$ cat src/rtl/stbus_rx_deframer.sv
// stbus_rx_deframer
//   ST-BUS receive deframer. Tracks the 512-cycle frame position from the f0
//   frame pulse, qualifies frame alignment with a HUNT/CHECK/LOCK machine,
//   extracts one TDM channel (CH_SEL) byte per frame and queues it in a small
//   byte FIFO for a CPU reader.
//
// Parameters
//   CH_SEL      TDM channel (0..31) to extract
//   FIFO_DEPTH  byte FIFO depth, power of two, 2..16
//
// Ports
//   c4            4.096 MHz ST-BUS clock, rising edge
//   reset_in_rg   asynchronous active-high reset
//   f0            active-low frame pulse
//   data_from_dt  serial TDM data, MSB first, two c4 cycles per bit
//   rd_en         pop request (ignored while empty)
//   ovf_clr       clear sticky overflow flag
//   rd_data       FIFO head byte (0 while empty)
//   rd_valid      FIFO non-empty
//   locked        frame alignment is locked
//   frame_err     one-cycle pulse on a framing violation
//   ovf           sticky, set when a byte is dropped on a full FIFO
//   cpu_int       registered (rd_valid | ovf)
//   drop_cnt      saturating dropped-byte count (only with STBUS_RX_DROPCNT_EN)
//
// Build option
//   STBUS_RX_DROPCNT_EN  adds the drop_cnt output and its counter.

module stbus_rx_deframer #(
  parameter int unsigned CH_SEL     = 0,
  parameter int unsigned FIFO_DEPTH = 4
) (
  input  logic       c4,
  input  logic       reset_in_rg,
  input  logic       f0,
  input  logic       data_from_dt,
  input  logic       rd_en,
  input  logic       ovf_clr,
  output logic [7:0] rd_data,
  output logic       rd_valid,
  output logic       locked,
  output logic       frame_err,
  output logic       ovf,
  output logic       cpu_int
`ifdef STBUS_RX_DROPCNT_EN
  ,
  output logic [7:0] drop_cnt
`endif
);

  localparam int unsigned AW = $clog2(FIFO_DEPTH);
  localparam logic [4:0]  ChSel = 5'(CH_SEL);

  localparam logic [1:0] StHunt  = 2'd0;
  localparam logic [1:0] StCheck = 2'd1;
  localparam logic [1:0] StLock  = 2'd2;

  logic [8:0]    cnt_q, cnt_d;
  logic [7:0]    sr_q, sr_d;
  logic [1:0]    state_q, state_d;
  logic          frame_err_q, frame_err_d;
  logic          ovf_q, ovf_d;
  logic          cpu_int_q, cpu_int_d;
  logic [AW:0]   wr_ptr_q, wr_ptr_d;
  logic [AW:0]   rd_ptr_q, rd_ptr_d;
  logic [7:0]    mem_q [FIFO_DEPTH];
  logic [7:0]    mem_d [FIFO_DEPTH];

  logic          f0_low;
  logic          cnt_end;
  logic          phase;
  logic [7:0]    new_byte;
  logic          wr_req;
  logic          empty;
  logic          full;
  logic          pop;
  logic          push;
  logic          drop;
  logic [AW-1:0] wr_idx;
  logic [AW-1:0] rd_idx;

  assign f0_low  = ~f0;
  assign cnt_end = (cnt_q == 9'd511);
  assign phase   = cnt_q[0];

  // Byte completed at this edge includes the bit being sampled now.
  assign new_byte = {sr_q[6:0], data_from_dt};

  // The shift register always holds the last eight sampled bits, and a write
  // happens only at bit 7 of the selected channel while already locked. Any
  // cnt reset or state change restarts the channel from bit 0, so a cut-off
  // partial byte can never reach the FIFO.
  assign wr_req = (state_q == StLock) && (cnt_q[8:4] == ChSel) &&
                  (cnt_q[3:1] == 3'd7) && phase;

  assign wr_idx = wr_ptr_q[AW-1:0];
  assign rd_idx = rd_ptr_q[AW-1:0];
  assign empty  = (wr_ptr_q == rd_ptr_q);
  assign full   = (wr_ptr_q[AW] != rd_ptr_q[AW]) && (wr_idx == rd_idx);
  assign pop    = rd_en & ~empty;
  // When full, a simultaneous pop frees the head slot that the write reuses.
  assign push   = wr_req & (~full | pop);
  assign drop   = wr_req & full & ~pop;

  // Frame position counter.
  always_comb begin
    cnt_d = f0_low ? 9'd0 : cnt_q + 9'd1;
  end

  always_comb begin
    sr_d = sr_q;
    if (phase) begin
      sr_d = new_byte;
    end
  end

  // Alignment state machine.
  always_comb begin
    state_d     = state_q;
    frame_err_d = 1'b0;
    case (state_q)
      StHunt: begin
        if (f0_low) begin
          state_d = StCheck;
        end
      end
      StCheck: begin
        if (f0_low) begin
          if (cnt_end) begin
            state_d = StLock;
          end else begin
            frame_err_d = 1'b1;
          end
        end else if (cnt_end) begin
          state_d = StHunt;
        end
      end
      StLock: begin
        if (f0_low) begin
          if (!cnt_end) begin
            state_d     = StCheck;
            frame_err_d = 1'b1;
          end
        end else if (cnt_end) begin
          state_d     = StHunt;
          frame_err_d = 1'b1;
        end
      end
      default: state_d = StHunt;
    endcase
  end

  // FIFO next state.
  always_comb begin
    mem_d    = mem_q;
    wr_ptr_d = wr_ptr_q;
    rd_ptr_d = rd_ptr_q;
    if (push) begin
      mem_d[wr_idx] = new_byte;
      wr_ptr_d      = wr_ptr_q + 1'b1;
    end
    if (pop) begin
      rd_ptr_d = rd_ptr_q + 1'b1;
    end
  end

  // A coincident drop wins over ovf_clr.
  always_comb begin
    ovf_d     = drop | (ovf_q & ~ovf_clr);
    cpu_int_d = rd_valid | ovf_q;
  end

  always_ff @(posedge c4 or posedge reset_in_rg) begin
    if (reset_in_rg) begin
      cnt_q       <= 9'd0;
      sr_q        <= 8'd0;
      state_q     <= StHunt;
      frame_err_q <= 1'b0;
      ovf_q       <= 1'b0;
      cpu_int_q   <= 1'b0;
      wr_ptr_q    <= '0;
      rd_ptr_q    <= '0;
      for (int i = 0; i < FIFO_DEPTH; i++) begin
        mem_q[i] <= 8'd0;
      end
    end else begin
      cnt_q       <= cnt_d;
      sr_q        <= sr_d;
      state_q     <= state_d;
      frame_err_q <= frame_err_d;
      ovf_q       <= ovf_d;
      cpu_int_q   <= cpu_int_d;
      wr_ptr_q    <= wr_ptr_d;
      rd_ptr_q    <= rd_ptr_d;
      mem_q       <= mem_d;
    end
  end

`ifdef STBUS_RX_DROPCNT_EN
  logic [7:0] drop_cnt_q, drop_cnt_d;

  always_comb begin
    drop_cnt_d = drop_cnt_q;
    if (ovf_clr) begin
      drop_cnt_d = drop ? 8'd1 : 8'd0;
    end else if (drop && (drop_cnt_q != 8'hFF)) begin
      drop_cnt_d = drop_cnt_q + 8'd1;
    end
  end

  always_ff @(posedge c4 or posedge reset_in_rg) begin
    if (reset_in_rg) begin
      drop_cnt_q <= 8'd0;
    end else begin
      drop_cnt_q <= drop_cnt_d;
    end
  end

  assign drop_cnt = drop_cnt_q;
`endif

  assign rd_valid  = ~empty;
  assign rd_data   = empty ? 8'd0 : mem_q[rd_idx];
  assign locked    = (state_q == StLock);
  assign frame_err = frame_err_q;
  assign ovf       = ovf_q;
  assign cpu_int   = cpu_int_q;

endmodule

$ cat config.mk
export PLATFORM = asap7
export DESIGN_NAME = stbus_rx_deframer
export DESIGN_NICKNAME = d
export VERILOG_FILES = /design/src/rtl/stbus_rx_deframer.sv
export SDC_FILE = /design/constraint.sdc
export NUM_CORES = 1
export LEC_CHECK = 0
export ABC_AREA = 1
export BUFFER_PORTS_ARGS = -buffer_cell BUFx4_ASAP7_75t_R
export CAP_MARGIN = 20
export CORE_ASPECT_RATIO = 1.1
export CORE_MARGIN = 2
export CORE_UTILIZATION = 27
export CORNER = WC
export CTS_CLUSTER_DIAMETER = 25
export DETAILED_ROUTE_END_ITERATION = 10
export GPL_ROUTABILITY_DRIVEN = 1
export SLEW_MARGIN = 20
export SYNTH_ARGS = -nofsm -noshare
export SYNTH_HDL_FRONTEND = slang
export SYNTH_SLANG_ARGS = --single-unit
$ cat constraint.sdc
# times in ps, capacitances in fF
create_clock -name c4 -period 1000 [get_ports c4]
set_clock_uncertainty 5 [all_clocks]
set_input_delay 200 -clock c4 [delete_from_list [all_inputs] [get_ports c4]]
set_output_delay 200 -clock c4 [all_outputs]
set_load 1 [all_outputs]
$ cat asap7_excerpts/config.mk
# Some lines of asap7/config.mk
# The design's config.mk overrides what is set with ?=.
export DONT_USE_CELLS          = *x1p*_ASAP7* *xp*_ASAP7*
export DONT_USE_CELLS          += SDF* ICG*
export PLACE_DENSITY ?= 0.60
export MIN_ROUTING_LAYER       ?= M2
export MIN_CLK_ROUTING_LAYER   ?= M4
export MAX_ROUTING_LAYER       ?= M7
$ cat asap7_excerpts/tech.lef
# Some lines of asap7/lef/asap7_tech_1x_201209.lef
LAYER M1
  TYPE ROUTING ;
  DIRECTION VERTICAL ;
  PITCH 0.036 ;
  WIDTH 0.018 ;
END M1
LAYER M2
  TYPE ROUTING ;
  DIRECTION HORIZONTAL ;
  WIDTH 0.018 ;
  PITCH 0.045 0.036 ;
END M2
LAYER M3
  TYPE ROUTING ;
  DIRECTION VERTICAL ;
  PITCH 0.036 ;
  WIDTH 0.018 ;
END M3
LAYER M4
  TYPE ROUTING ;
  DIRECTION HORIZONTAL ;
  PITCH 0.048 ;
  WIDTH 0.024 ;
END M4
LAYER M5
  TYPE ROUTING ;
  DIRECTION VERTICAL ;
  PITCH 0.048 ;
  WIDTH 0.024 ;
END M5
LAYER M6
  TYPE ROUTING ;
  DIRECTION HORIZONTAL ;
  PITCH 0.064 ;
  WIDTH 0.032 ;
END M6
LAYER M7
  TYPE ROUTING ;
  DIRECTION VERTICAL ;
  PITCH 0.064 ;
  WIDTH 0.032 ;
  TYPE ROUTING ;
  DIRECTION VERTICAL ;
END M7
# Some lines of asap7/lef/asap7sc7p5t_28_R_1x_220121a.lef
SITE asap7sc7p5t
  CLASS CORE ;
  SIZE 0.054 BY 0.270 ;
END asap7sc7p5t
$ cat asap7_excerpts/setRC.tcl
# Some lines of asap7/setRC.tcl
# Resistance in kohm and capacitance in fF, per um of wire. Final timing uses extracted values instead.
set_layer_rc -layer M2 -resistance 4.62311E-02 -capacitance 1.84542E-01
set_layer_rc -layer M3 -resistance 3.63251E-02 -capacitance 1.53955E-01
set_layer_rc -layer M4 -resistance 2.03083E-02 -capacitance 1.89434E-01
set_layer_rc -layer M5 -resistance 1.93005E-02 -capacitance 1.71593E-01
set_layer_rc -layer M6 -resistance 1.18619E-02 -capacitance 1.76146E-01
set_layer_rc -layer M7 -resistance 1.25311E-02 -capacitance 1.47030E-01
set_wire_rc -signal -resistance 3.23151E-02 -capacitance 1.73323E-01
set_wire_rc -clock -resistance 5.13971E-02 -capacitance 1.44549E-01
$ cat asap7_excerpts/cells.lib
/* An excerpt, not the whole library; the values are those that the flow read. It holds, for a
   selection of cell families, the type with the most instances after synthesis (run 1). Some cells
   of the worst setup path after synthesis (run 1) are included. Delay tables are given for some
   arcs of that path. All files have the units and conditions of the first. Everything else is left
   out. */
/* asap7/lib/NLDM/asap7sc7p5t_INVBUF_RVT_SS_nldm_220122.lib.gz */
library (asap7sc7p5t_INVBUF_RVT_SS_nldm_211120) {
  delay_model : table_lookup;
  capacitive_load_unit (1,ff);
  leakage_power_unit : "1pW";
  time_unit : "1ps";
  voltage_unit : "1V";
  nom_temperature : 100;
  nom_voltage : 0.63;
  operating_conditions (PVT_0P63V_100C) {
    process : 1;
    temperature : 100;
    voltage : 0.63;
  }
  cell (INVx1_ASAP7_75t_R) {
    area : 0.04374;
    leakage_power () {
      value : 707.158;
    }
    pin (Y) {
      direction : output;
      function : "!A";
    }
    pin (A) {
      direction : input;
      capacitance : 0.578766;
    }
  }
}
/* asap7/lib/NLDM/asap7sc7p5t_OA_RVT_SS_nldm_211120.lib.gz */
library (asap7sc7p5t_OA_RVT_SS_nldm_211120) {
  lu_table_template (delay_template_7x7_x1) {
    variable_1 : input_net_transition;
    variable_2 : total_output_net_capacitance;
  }
  cell (OA21x2_ASAP7_75t_R) {
    area : 0.10206;
    leakage_power () {
      value : 2495.68;
    }
    pin (Y) {
      direction : output;
      function : "(A1 * B) + (A2 * B)";
      timing () {
        related_pin : "A1";
        timing_sense : positive_unate;
        timing_type : combinational;
        cell_rise (delay_template_7x7_x1) {
          index_1 ("5, 10, 20, 40, 80, 160, 320");
          index_2 ("1.44, 2.88, 5.76, 11.52, 23.04, 46.08, 92.16");
          values ( \
            "30.1973, 35.9995, 46.1266, 65.0827, 102.224, 176.124, 323.655", \
            "31.7284, 37.5386, 47.669, 66.6202, 103.766, 177.669, 325.215", \
            "35.1807, 40.9632, 51.1013, 70.0567, 107.191, 181.087, 328.617", \
            "41.7221, 47.4843, 57.5448, 76.5011, 113.65, 187.568, 335.124", \
            "52.1148, 57.9889, 68.2096, 87.2238, 124.394, 198.317, 345.894", \
            "66.5878, 72.7347, 82.9906, 102.009, 139.286, 213.206, 360.793", \
            "86.1749, 92.9303, 103.567, 122.737, 159.909, 234.004, 381.746" \
          );
        }
      }
    }
    pin (A1) {
      direction : input;
      capacitance : 0.513005;
    }
    pin (A2) {
      direction : input;
      capacitance : 0.542924;
    }
    pin (B) {
      direction : input;
      capacitance : 0.531608;
    }
  }
}
/* asap7/lib/NLDM/asap7sc7p5t_SEQ_RVT_SS_nldm_220123.lib */
library (asap7sc7p5t_SEQ_RVT_SS_nldm_220123) {
  lu_table_template (delay_template_7x7) {
    variable_1 : input_net_transition;
    variable_2 : total_output_net_capacitance;
  }
  cell (DFFASRHQNx1_ASAP7_75t_R) {
    area : 0.37908;
    leakage_power () {
      value : 4004.39;
    }
    pin (QN) {
      direction : output;
      function : "IQN";
      timing () {
        related_pin : "CLK";
        timing_sense : non_unate;
        timing_type : rising_edge;
        cell_fall (delay_template_7x7) {
          index_1 ("5, 10, 20, 40, 80, 160, 320");
          index_2 ("0.72, 1.44, 2.88, 5.76, 11.52, 23.04, 46.08");
          values ( \
            "80.3453, 89.6984, 103.894, 124.444, 157.11, 215.258, 327.35", \
            "82.1774, 91.5516, 105.75, 126.286, 158.988, 217.08, 329.112", \
            "85.879, 95.2297, 109.433, 129.978, 162.66, 220.817, 332.963", \
            "92.7843, 102.134, 116.347, 136.878, 169.595, 227.733, 339.94", \
            "103.8, 113.186, 127.4, 147.952, 180.674, 238.76, 350.848", \
            "119.48, 128.851, 143.06, 163.615, 196.357, 254.443, 366.515", \
            "141.763, 151.05, 165.217, 185.76, 218.484, 276.574, 388.898" \
          );
        }
      }
    }
    pin (CLK) {
      direction : input;
      capacitance : 0.433982;
    }
    pin (D) {
      direction : input;
      capacitance : 0.527811;
    }
    pin (RESETN) {
      direction : input;
      capacitance : 0.704025;
    }
    pin (SETN) {
      direction : input;
      capacitance : 1.02641;
    }
    ff (IQN,IQNN) {
      clear : "!SETN";
      clocked_on : "CLK";
      next_state : "!D";
      preset : "!RESETN";
    }
  }
}
/* asap7/lib/NLDM/asap7sc7p5t_SIMPLE_RVT_SS_nldm_211120.lib.gz */
library (asap7sc7p5t_SIMPLE_RVT_SS_nldm_211120) {
  cell (NOR2x1_ASAP7_75t_R) {
    area : 0.08748;
    leakage_power () {
      value : 1352.53;
    }
    pin (Y) {
      direction : output;
      function : "(!A * !B)";
    }
    pin (A) {
      direction : input;
      capacitance : 0.940205;
    }
    pin (B) {
      direction : input;
      capacitance : 0.955654;
    }
  }
}
Yosys cells after proc, flatten, opt, wreduce, memory -nomap -nowiden
Cells that the tools add are included.
{"block": "word_totals", "register_bits": 59, "input_bits": 6, "out_inout_bits": 13, "wordCells": 70}
{"block": "classes", "add_sub_neg": 3, "order_cmp": 3, "n_eq_ne": 10, "n_mux": 20, "n_bitwise": 14, "reduce_logical": 8}
{"operator": "bitwise mux 32 bit", "n": 1}
{"operator": "2-to-1 mux 8 bit", "n": 4}
{"operator": "binary-select mux 8 bit (select 2 bit)", "n": 1}
{"operator": "demux 8 bit (select 2 bit)", "n": 1}
{"operator": "2-to-1 mux 2 bit", "n": 6}
{"operator": "adder 9 x 1 -> 9 bit (second input constant)", "n": 1}
{"operator": "== test 9 bit (second input constant)", "n": 1}
{"operator": "2-to-1 mux 9 bit", "n": 1}
{"operator": "adder 3 x 1 -> 3 bit (second input constant)", "n": 2}
{"operator": "greater-or-equal comparator 3 bit (second input constant)", "n": 2}
{"operator": "inequality test 3 bit (second input constant)", "n": 2}
{"operator": "NOT 2 -> 3 bit", "n": 2}
{"operator": "case mux 2 bit (3 select lines)", "n": 1}
{"operator": "AND 1 bit", "n": 5}
{"operator": "logical AND 1 bit", "n": 5}
{"operator": "logical NOT 5 bit", "n": 1}
{"operator": "2-to-1 mux 1 bit", "n": 4}
{"operator": "NOT 1 bit", "n": 4}
{"operator": "== test 3 bit", "n": 1}
{"operator": "== test 3 bit (second input constant)", "n": 1}
{"operator": "less-than comparator 3 x 1 -> 1 bit (second input constant)", "n": 1}
{"operator": "OR 1 bit", "n": 3}
{"operator": "AND reduction 3 bit", "n": 1}
{"operator": "== test 2 x 1 -> 1 bit (second input constant)", "n": 1}
{"operator": "other kinds (6)", "n": 6}

Logic depth before layout (Yosys ltp)
Gate-level depths: netlist (run 1).
{"block": "depth", "word_depth": 7, "mapped_depth": 9, "mapped_depth_nobuf": 8}

Worst setup path after synthesis (run 1)
OpenSTA, ideal clock, no wires.
{"block": "synth_timing", "path_kind": "register to output", "from": "register rd_ptr_q[0]", "to": "output rd_data[6]", "arrival_ps": 352.7, "required_time_ps": 795.0, "slack_ps": 442.3, "path_stages_with_launch": 7, "n_path_buf": 2, "cell_sequence": "DFFASRHQNx1 BUFx2 INVx1 BUFx2 OA21x2 OA21x2 OA21x2"}
{"block": "synth_between", "elab_chain_len": 5, "elab_cells_between_ends": 6, "classes_between": "eq/ne: 1; mux: 4; bitwise: 1"}
{"element": "from (decl)", "line_no": "65", "text": "logic [AW:0] rd_ptr_q, rd_ptr_d;"}
{"element": "from (signal assigned)", "line_no": "194", "text": "rd_ptr_q <= rd_ptr_d;"}
{"element": "NOT 2 -> 3 bit (implied by the code)", "line_no": "223", "text": "assign rd_data = empty ? 8'd0 : mem_q[rd_idx];"}
{"element": "binary-select mux 8 bit (select 2 bit)", "line_no": "223"}
{"element": "2-to-1 mux 8 bit (implied by the code) (2 in series)", "line_no": "223"}
{"element": "2-to-1 mux 8 bit (*)", "line_no": "223"}
{"element": "to (decl)", "line_no": "39", "text": "output logic [7:0] rd_data,"}
Every way passes the cells marked *; elsewhere a longest branch is shown, timed or not. The select of a mux whose other input is x is not followed.

Worst setup path after layout (run 1)
{"block": "layout_timing", "from": "register rd_ptr_q[0]", "to": "output rd_data[2]"}
The elaborated chain is that of the path after synthesis.

Cells and area after synthesis (run 1), for the excerpt's cell types
{"cell_type": "INVx1", "n": 60, "total_area_um2": 2.624}
{"cell_type": "DFFASRHQNx1", "n": 59, "total_area_um2": 22.366}
{"cell_type": "OA21x2", "n": 41, "total_area_um2": 4.184}
{"cell_type": "NOR2x1", "n": 40, "total_area_um2": 3.499}
{"cell_type": "other types (23)", "n": 174, "total_area_um2": 21.797}
{"cell_type": "all cells", "n": 374, "total_area_um2": 54.471}

Slew, load and delay along the worst setup path after synthesis (run 1)
OpenSTA, ideal clock, no wires.
{"block": "synth_path_start", "path_kind": "register to output", "launch_clock_arrival_ps": 0.0}
{"cell_type": "DFFASRHQNx1", "arc": "CLK -> QN", "edges": "rise -> fall", "input_transition_ps": 0.0, "fanout": 3, "output_load_fF": 2.26, "arc_delay_ps": 95.9, "out_arrival_ps": 95.9}
{"cell_type": "BUFx2", "arc": "A -> Y", "edges": "fall -> fall", "input_transition_ps": 53.5, "fanout": 10, "output_load_fF": 5.82, "arc_delay_ps": 56.6, "out_arrival_ps": 152.5}
{"cell_type": "INVx1", "arc": "A -> Y", "edges": "fall -> rise", "input_transition_ps": 36.6, "fanout": 8, "output_load_fF": 4.10, "arc_delay_ps": 43.4, "out_arrival_ps": 195.9}
{"cell_type": "BUFx2", "arc": "A -> Y", "edges": "rise -> rise", "input_transition_ps": 64.6, "fanout": 10, "output_load_fF": 5.51, "arc_delay_ps": 57.3, "out_arrival_ps": 253.2}
{"cell_type": "OA21x2", "arc": "A2 -> Y", "edges": "rise -> rise", "input_transition_ps": 45.5, "fanout": 1, "output_load_fF": 0.53, "arc_delay_ps": 38.5, "out_arrival_ps": 291.6}
{"cell_type": "OA21x2", "arc": "B -> Y", "edges": "rise -> rise", "input_transition_ps": 13.8, "fanout": 1, "output_load_fF": 0.51, "arc_delay_ps": 29.9, "out_arrival_ps": 321.6}
{"cell_type": "OA21x2", "arc": "A1 -> Y", "edges": "rise -> rise", "input_transition_ps": 13.5, "fanout": 1, "output_load_fF": 1.00, "arc_delay_ps": 31.2, "out_arrival_ps": 352.7}
{"block": "synth_capture", "arrival_ps": 352.7, "required_time_ps": 795.0, "slack_ps": 442.3}

==> results.cfg, run 1 <==
[clocking]
cts_made_buffers = 9
clk_pin_slew_ps = 29
htreeDepth = 3
cts_buffer_depth = 2
numClockSinks = 59
cts_setup_buffers = 0
ctsHoldBuffers = 0
cts_root_buf = BUFx4
clock_latency_ps = 87
ctsResizeCount = 0
cts_tree = built

[setup_path]
endpoint_kind = primary output
reg2regPathDepth = 8
crit_type = flip-flop to primary output
worstPathMaxFanout = 14
rrSetupSlack_ps = 384
r2r_end = mem_q[30]
crit_required_ps = 795
timing.rr.start = rd_ptr_q[0]
crit_arrival_ps = 563
cp-start-kind = flip-flop

[layout]
final_util = 0.315
nFillCells = 924
layout.nets = 455
antennaDiodeCount = 0
area_delta_synth_final_pct = 13.2
layout-drive-gt1-share = 0.269
seq_area_um2 = 22.4
multiInputGateArea_um2 = 27.5

[floorplanning]
dieArea_um2 = 331
row_count = 54
core_um2 = 196
die_y_um = 18.9
die_w_um = 17.5
floorplan.initialDensity = 0.278
io_pins = 19

[placement]
dp_hpwl_um = 745
place_congestion = 0.542
place_ws_ps = 322
port-buffer-count = 18

[global_routing]
grt_first_pass_wirelength_mm = 1.57
track_usage = 0.0365
grt_pass1_vias = 3088
grt_start_max_net_pins = 36
grt_overflow = 0

[sta]
final.min_clock_period_ps = 768
drv_slew = 0
hold_violations = 0
final_min_period_over_clock_period = 0.768
tns_ps = 0
tightest_slew_ps = 242
timing.final.ws_setup_ps = 232
whs_ps = 89.5
max_freq_ghz = 1.30
rsz0062_at_grt = false
setup_violations = 0
relSlewSlack = 0.243

[hold_path]
min_delay_path_depth = 1
hold_path_end = cnt_q[7]
min_from = cnt_q[7]
hold_class = flip-flop to flip-flop

[routing]
route.detailed.drc = 0
wl_per_cell_um = 1.73
drt_iter0_drc = 79
routed_wl_um = 966
antenna_left = 0
via_per_inst = 5.78
drt_pre_antenna_iters = 2
num_vias = 3223

[pwr]
p_seq_frac = 0.307
total_power_w = 0.000154
power.switching_w = 0.0000552
combPwrFrac = 0.457
cellPowerDensity_nw_per_um2 = 2490
power.internal_w = 0.0000978
vdd_drop_max_v = 0.000731
p_clk_frac = 0.235
p_leak_nw = 596
swShare = 0.359

[yosys]
syn_area_per_cell_um2 = 0.146
ys_ff_latch = 59
synth_cells = 374
syn_area_um2 = 54.5
yosys_warnings = 1
synth_flop_cell = DFFASRHQNx1
ys_async_sr_fraction = 1.00
synth.distinct_cells = 27
synth-seq-area-share = 0.411

[outcome]
status = completed

[run]
cap_violations = 0
cell usage in the layout (no fill, tap or decap):
master | netlist | final
AND2x2 | 4 | 4
AND2x4 | 1 | 1
AND3x1 | 7 | 7
AO21x1 | 6 | 6
AOI21x1 | 11 | 11
AOI22x1 | 1 | 1
BUFx2 | 7 | 4
BUFx4 | 0 | 27
BUFx8 | 0 | 2
DFFASRHQNx1 | 59 | 59
INVx1 | 60 | 59
INVx2 | 1 | 1
INVx3 | 0 | 1
NAND2x1 | 27 | 27
NAND2x2 | 25 | 25
NAND3x1 | 25 | 25
NAND3x2 | 2 | 2
NOR2x1 | 40 | 40
NOR2x2 | 3 | 3
OA21x2 | 41 | 41
OAI21x1 | 30 | 30
OAI22x1 | 1 | 1
OR3x1 | 3 | 3
TIEHIx1 | 1 | 59
XNOR2x1 | 1 | 1
XNOR2x2 | 3 | 3
XOR2x2 | 7 | 7
state kept, by name (all words and copies together), names as in the netlist, 2 cells and up:
| signal | cells |
|---|---|
| cnt_q | 9 |
| mem_q | 32 |
| rd_ptr_q | 3 |
| sr_q | 7 |
| state_q | 2 |
| wr_ptr_q | 3 |
layer usage:
| metal | up-vias | part of all wire | track usage | wire length [um] |
|---|---|---|---|---|
| M1 | 1262 | - | - | - |
| M2 | 1840 | 0.40 | 0.0770 | 383 |
| M3 | 96 | 0.54 | 0.0794 | 519 |
| M4 | 25 | 0.040 | 0.00785 | 39 |
| M5 | 0 | 0.025 | 0.0120 | 24 |
| M6 | 0 | 0 | 0 | 0 |
| M7 | - | 0 | 0 | 0 |
metrics by stage:
stage / instance area [um^2] / std cells
global placement: 60.3 / 546
floorplan: 57.0 / 432
detailed placement: 60.3 / 546
global route: 61.7 / 558
finish: 61.7 / 558
CTS: 61.7 / 558
power groups by stage:
| stage | Clock [W] | Sequential (W) | Combinational (W) |
|---|---|---|---|
| final | 0.0000362 | 0.0000472 | 0.0000702 |
| after CTS | 0.0000369 | 0.0000472 | 0.0000713 |
| after global placement | 0 | 0.0000480 | 0.0000708 |
| after detailed placement | 0 | 0.0000481 | 0.0000712 |
| after floorplan | 0 | 0.0000454 | 0.0000572 |
| after global routing | 0.0000384 | 0.0000476 | 0.0000745 |
layout make-up:
| class | instances | area share |
|---|---|---|
| clock buffer | 12 | 0.0217 |
| sequential | 59 | 0.363 |
| inverter | 61 | 0.0440 |
| multi-input combinational | 238 | 0.445 |
| tie | 59 | 0.0418 |
| tap | 108 | 0.0511 |
| timing repair buffer | 21 | 0.0333 |
worst max path at each step:
stage                           start          to  slack (ps)
after global placement    rd_ptr_q[0]  rd_data[2]         329
after global routing      rd_ptr_q[0]  rd_data[6]         205
after detailed placement  rd_ptr_q[0]  rd_data[2]         322
after floorplan           rd_ptr_q[0]  rd_data[6]         442
final                     rd_ptr_q[0]  rd_data[2]         232
after CTS                 rd_ptr_q[0]  rd_data[2]         223
synthesized netlist by cell type (2+ instances only):
library cell,n,area [um^2]
NAND2x1,27,2.36
BUFx12f,3,0.787
INVx1,60,2.62
DFFASRHQNx1,59,22.4
BUFx2,7,0.510
NOR2x2,3,0.437
XOR2x2,7,1.12
OR3x1,3,0.262
NAND3x2,2,0.583
BUFx6f,3,0.437
AO21x1,6,0.525
BUFx3,2,0.175
AND3x1,7,0.612
AND2x2,4,0.350
NAND2x2,25,3.65
XNOR2x2,3,0.481
OA21x2,41,4.18
NAND3x1,25,4.01
AOI21x1,11,1.28
NOR2x1,40,3.50
OAI21x1,30,3.50
critical path: stages, from the launching register on:
cell and delay, ps:
DFFASRHQNx1 123, BUFx2 79, XNOR2x2 74, NAND2x2 21, NOR2x1 30, INVx1 61, OA21x2 49, BUFx4 34
cell families (layout without fill, tap and decap cells):
family / Yosys count / in the layout / synth area share
AO/OA/AOI/OAI: 90 / 90 / 0.180
XOR/XNOR: 11 / 11 / 0.0327
buffers and inverters: 76 / 94 / 0.0843
flip-flops: 59 / 59 / 0.411
other: 1 / 59 / 0.000803
AND/OR/NAND/NOR: 137 / 137 / 0.292
Power figures use the tool's default switching activity.
==> run 2, diff against run 1 <==
clock period = 794 ps   (was 1000 ps; I/O delays follow)
==> results.cfg, run 2 (same netlist as run 1, synthesis figures left out) <==
[outcome]
status = completed

[floorplanning]
row_count = 54
die_y_um = 18.9
dieArea_um2 = 331
io_pins = 19
die_w_um = 17.5
core_um2 = 196
floorplan.initialDensity = 0.278

[hold_path]
min_delay_path_depth = 2
hold_class = input pin to flip-flop
hold_path_end = ovf
min_from = ovf_clr

[sta]
tns_ps = 0
max_freq_ghz = 1.51
timing.final.ws_setup_ps = 130
hold_violations = 0
tightest_slew_ps = 211
rsz0062_at_grt = false
final_min_period_over_clock_period = 0.836
setup_violations = 0
relSlewSlack = 0.340
drv_slew = 0
final.min_clock_period_ps = 664

[clocking]
cts_made_buffers = 9
cts_root_buf = BUFx4
clk_pin_slew_ps = 32
numClockSinks = 59
cts_buffer_depth = 2
htreeDepth = 3
clock_latency_ps = 90
cts_tree = built
ctsHoldBuffers = 0
cts_setup_buffers = 0
ctsResizeCount = 0

[layout]
layout.nets = 459
final_cells = 566
area_delta_synth_final_pct = 15.2
largest_reg_flops = 32
mostFrequentLayoutCells = INVx1 (59), DFFASRHQNx1 (59), TIEHIx1 (59), OA21x2 (41), NOR2x1 (40)
final_util = 0.320
reg.largest.list = mem_q x32, cnt_q x9, sr_q x7
regMostFlops = mem_q
antennaDiodeCount = 0
layout-drive-gt1-share = 0.282

[placement]
dp_hpwl_um = 743
place_congestion = 0.543
place_ws_ps = 225
port-buffer-count = 18
dp_cells = 550

[setup_path]
crit_type = flip-flop to primary output
cp-start-kind = flip-flop
endpoint_kind = primary output
reg2regPathDepth = 9
worstPathMaxFanout = 9
rrSetupSlack_ps = 269
timing.rr.start = wr_ptr_q[1]
slowest_stage = DFFASRHQNx1
r2r_end = mem_q[10]
crit_arrival_ps = 500
cpPeakStageDelay_ps = 143
crit_required_ps = 630
path_cells = XNOR2x1 > NAND2x2 > NOR2x1 > INVx1 > OA21x2 > BUFx4

[routing]
drt_pre_antenna_iters = 4
num_vias = 3280
dr_wl_m3_um = 541
dr_wl_m4_um = 44
topRoutingLayerUsed = M5
wl_per_cell_um = 1.75
via_per_inst = 5.80
route.detailed.drc = 0
drt_iter0_drc = 42
antenna_left = 0
m2Wirelength_um = 384
routed_wl_um = 992

[global_routing]
grt_pass1_vias = 3180
grt_overflow = 0
grt_first_pass_wirelength_mm = 1.64
grt_start_max_net_pins = 38
track_usage = 0.0383

[pwr]
p_leak_nw = 627
cellPowerDensity_nw_per_um2 = 3300
vdd_drop_max_v = 0.000916
total_power_w = 0.000207

[run]
cap_violations = 0
-- run 2: cell types whose count changed in the layout (fill, tap and decap cells not counted), sizes merged --
cell	before	now
BUF	33	39
INV	61	63
-- run 2: where the power goes --
| part | internal, W | switching, W | total (W) |
|---|---|---|---|
| sequential | 0.0000511 | 0.00000518 | 0.0000564 |
| combinational | 0.0000485 | 0.0000429 | 0.0000918 |
| clock | 0.0000334 | 0.0000256 | 0.0000590 |
-- run 2: cell type report --
cell class / instances / area [um^2]
Sequential cell: 59 / 22.4
Timing Repair Buffer: 25 / 2.55
Multi-Input combinational cell: 238 / 27.5
Clock inverter: 2 / 0.160
Tie cell: 59 / 2.58
Inverter: 61 / 2.71
Clock buffer: 14 / 1.78
Fill cell: 921 / 133
Tap cell: 108 / 3.15
-- run 2: routing by layer --
layer  global-route usage  vias to the layer above
M4                0.00833                       21
M1                      -                     1273
M7                      0                        -
M6                      0                        0
M5                 0.0124                        0
M2                 0.0827                     1888
M3                 0.0815                       98
-- run 2: worst max-delay path, delay by kind of cell (launching register included) --
kind                      cells  cell delay (ps)
and+or+nand+nor               2               61
DFF                           1              143
AOI/OAI and AO/OA             1               50
xor gates and xnor gates      1               57
buffers and inverters         2               95
-- run 2: worst max-delay path by stage --
stage,startpoint,endpoint,slack [ps],cells after the start
after global routing,wr_ptr_q[1],rd_data[2],100,6
after detailed placement,wr_ptr_q[1],rd_data[2],225,6
after global placement,wr_ptr_q[1],rd_data[2],233,6
after CTS,wr_ptr_q[1],rd_data[2],121,6
after floorplan,rd_ptr_q[0],rd_data[6],277,6
final,wr_ptr_q[1],rd_data[5],130,6
-- run 2: metrics by stage --
stage,hold WS [ps],instance area (um^2)
2_1_floorplan,82.4,57.0
3_3_place_gp,88.4,60.5
3_5_place_dp,89.8,60.8
4_1_cts,73.9,62.8
5_1_grt,71.2,62.8
6_report,77.0,62.8
==> run 3, diff against run 2 <==
clock period = 594 ps   (was 794 ps; I/O delays follow)
==> results.cfg, run 3 (same netlist as run 1, synthesis figures left out) <==
[placement]
place_congestion = 0.536
port-buffer-count = 18
dp_hpwl_um = 714

[global_routing]
grt_start_max_net_pins = 54
grt_pass1_vias = 3103
track_usage = 0.0365
grt_overflow = 0
grt_first_pass_wirelength_mm = 1.55

[layout]
antennaDiodeCount = 0
area_delta_synth_final_pct = 16.4
regMostFlops = mem_q
layout-drive-gt1-share = 0.294
mostFrequentLayoutCells = DFFASRHQNx1 (59), TIEHIx1 (59), INVx1 (57), OA21x2 (41), NOR2x1 (40)
layout.nets = 465
final_util = 0.323
nFillCells = 900
largest_reg_flops = 32
reg.largest.list = mem_q x32, cnt_q x9, sr_q x7

[clocking]
cts_buffer_depth = 2
cts_made_buffers = 9
clk_pin_slew_ps = 31
cts_tree = built
cts_root_buf = BUFx4
numClockSinks = 59
htreeDepth = 3
clock_latency_ps = 89

[sta]
relSlewSlack = 0.309
tightest_slew_ps = 221
drv_slew = 0
rsz0062_at_grt = false
final_min_period_over_clock_period = 0.960
setup_violations = 0
max_freq_ghz = 1.75
hold_violations = 0
tns_ps = 0
final.min_clock_period_ps = 570

[floorplanning]
core_um2 = 196
die_y_um = 18.9
io_pins = 19
dieArea_um2 = 331
floorplan.initialDensity = 0.278
row_count = 54
die_w_um = 17.5

[routing]
via_per_inst = 5.74
route.detailed.drc = 0
antenna_left = 0
routed_wl_um = 965
num_vias = 3278
wl_per_cell_um = 1.69
drt_pre_antenna_iters = 4
drt_iter0_drc = 42

[setup_path]
r2r_end = mem_q[12]
crit_arrival_ps = 447
worstPathMaxFanout = 9
crit_type = flip-flop to primary output
crit_required_ps = 470
cp-start-kind = flip-flop
reg2regPathDepth = 8
endpoint_kind = primary output
setup.worst_path.end = rd_data[2]
critPathLaunch = wr_ptr_q[0]
timing.rr.start = rd_ptr_q[0]
rrSetupSlack_ps = 88

[pwr]
p_leak_nw = 631
cellPowerDensity_nw_per_um2 = 4450
vdd_drop_max_v = 0.00130

[hold_path]
min_from = ovf_clr
hold_class = input pin to flip-flop

[run]
cap_violations = 0

[outcome]
status = completed
-- run 3: changes by cell type in the layout (fill, tap and decap cells not counted), sizes merged --
| cell | delta |
|---|---|
| BUF | +7 |
| INV | -2 |
-- run 3: how the worst min path moves through the flow --
stage / end / slack, ps / depth (start not counted)
2_1_floorplan: cpu_int / 82 / 1
3_3_place_gp: cnt_q[7] / 87 / 1
3_5_place_dp: cnt_q[7] / 87 / 1
4_1_cts: ovf / 36 / 2
5_1_grt: ovf / 34 / 2
6_report: ovf / 40 / 2
-- run 3: area by class of cell --
cell class              instances  area [um^2]  area share
clock buffers                  15         1.92      0.0304
inverters                      61         2.74      0.0432
multi-input cells             238         27.5       0.433
flip-flops and latches         59         22.4       0.353
well taps                     108         3.15      0.0497
tie cells                      59         2.58      0.0407
repair buffers                 31         3.18      0.0501
-- run 3: report_power, final --
part	total, W	switching, W	internal (W)
combinational	0.000130	0.0000600	0.0000691
clock	0.0000783	0.0000316	0.0000467
sequential	0.0000741	0.00000557	0.0000684
total	0.000282	0.0000972	0.000184
-- run 3: worst max-delay path, stage by stage (launching register included) --
cell	delay (ps)
DFFASRHQNx1	115
XNOR2x2	72
NAND2x2	21
NOR2x1	33
INVx2	41
OA21x2	41
BUFx4	34
-- run 3: repair_timing --
action                     CTS  global route
gates resized for setup      2             0
hold buffers                 0             0
setup endpoints to repair    9             8
setup buffers                0             4
-- run 3: layer usage --
metal / track usage / wire (um)
M7: 0 / 0
M6: 0 / 0
M5: 0.0124 / 25
M4: 0.00928 / 50
M3: 0.0816 / 530
M2: 0.0723 / 358
-- run 3: stage by stage --
stage               power (W)  instances  worst slack [ps]  hold slack (ps)  cell area, um^2
global placement     0.000201        550              83.0             86.7             60.7
CTS                  0.000281        565              1.16             36.4             62.6
finish               0.000282        571              23.6             39.6             63.4
global route         0.000294        571              2.21             34.4             63.4
detailed placement   0.000202        550              77.3             86.9             60.7
floorplan            0.000172        432               117             82.4             57.0
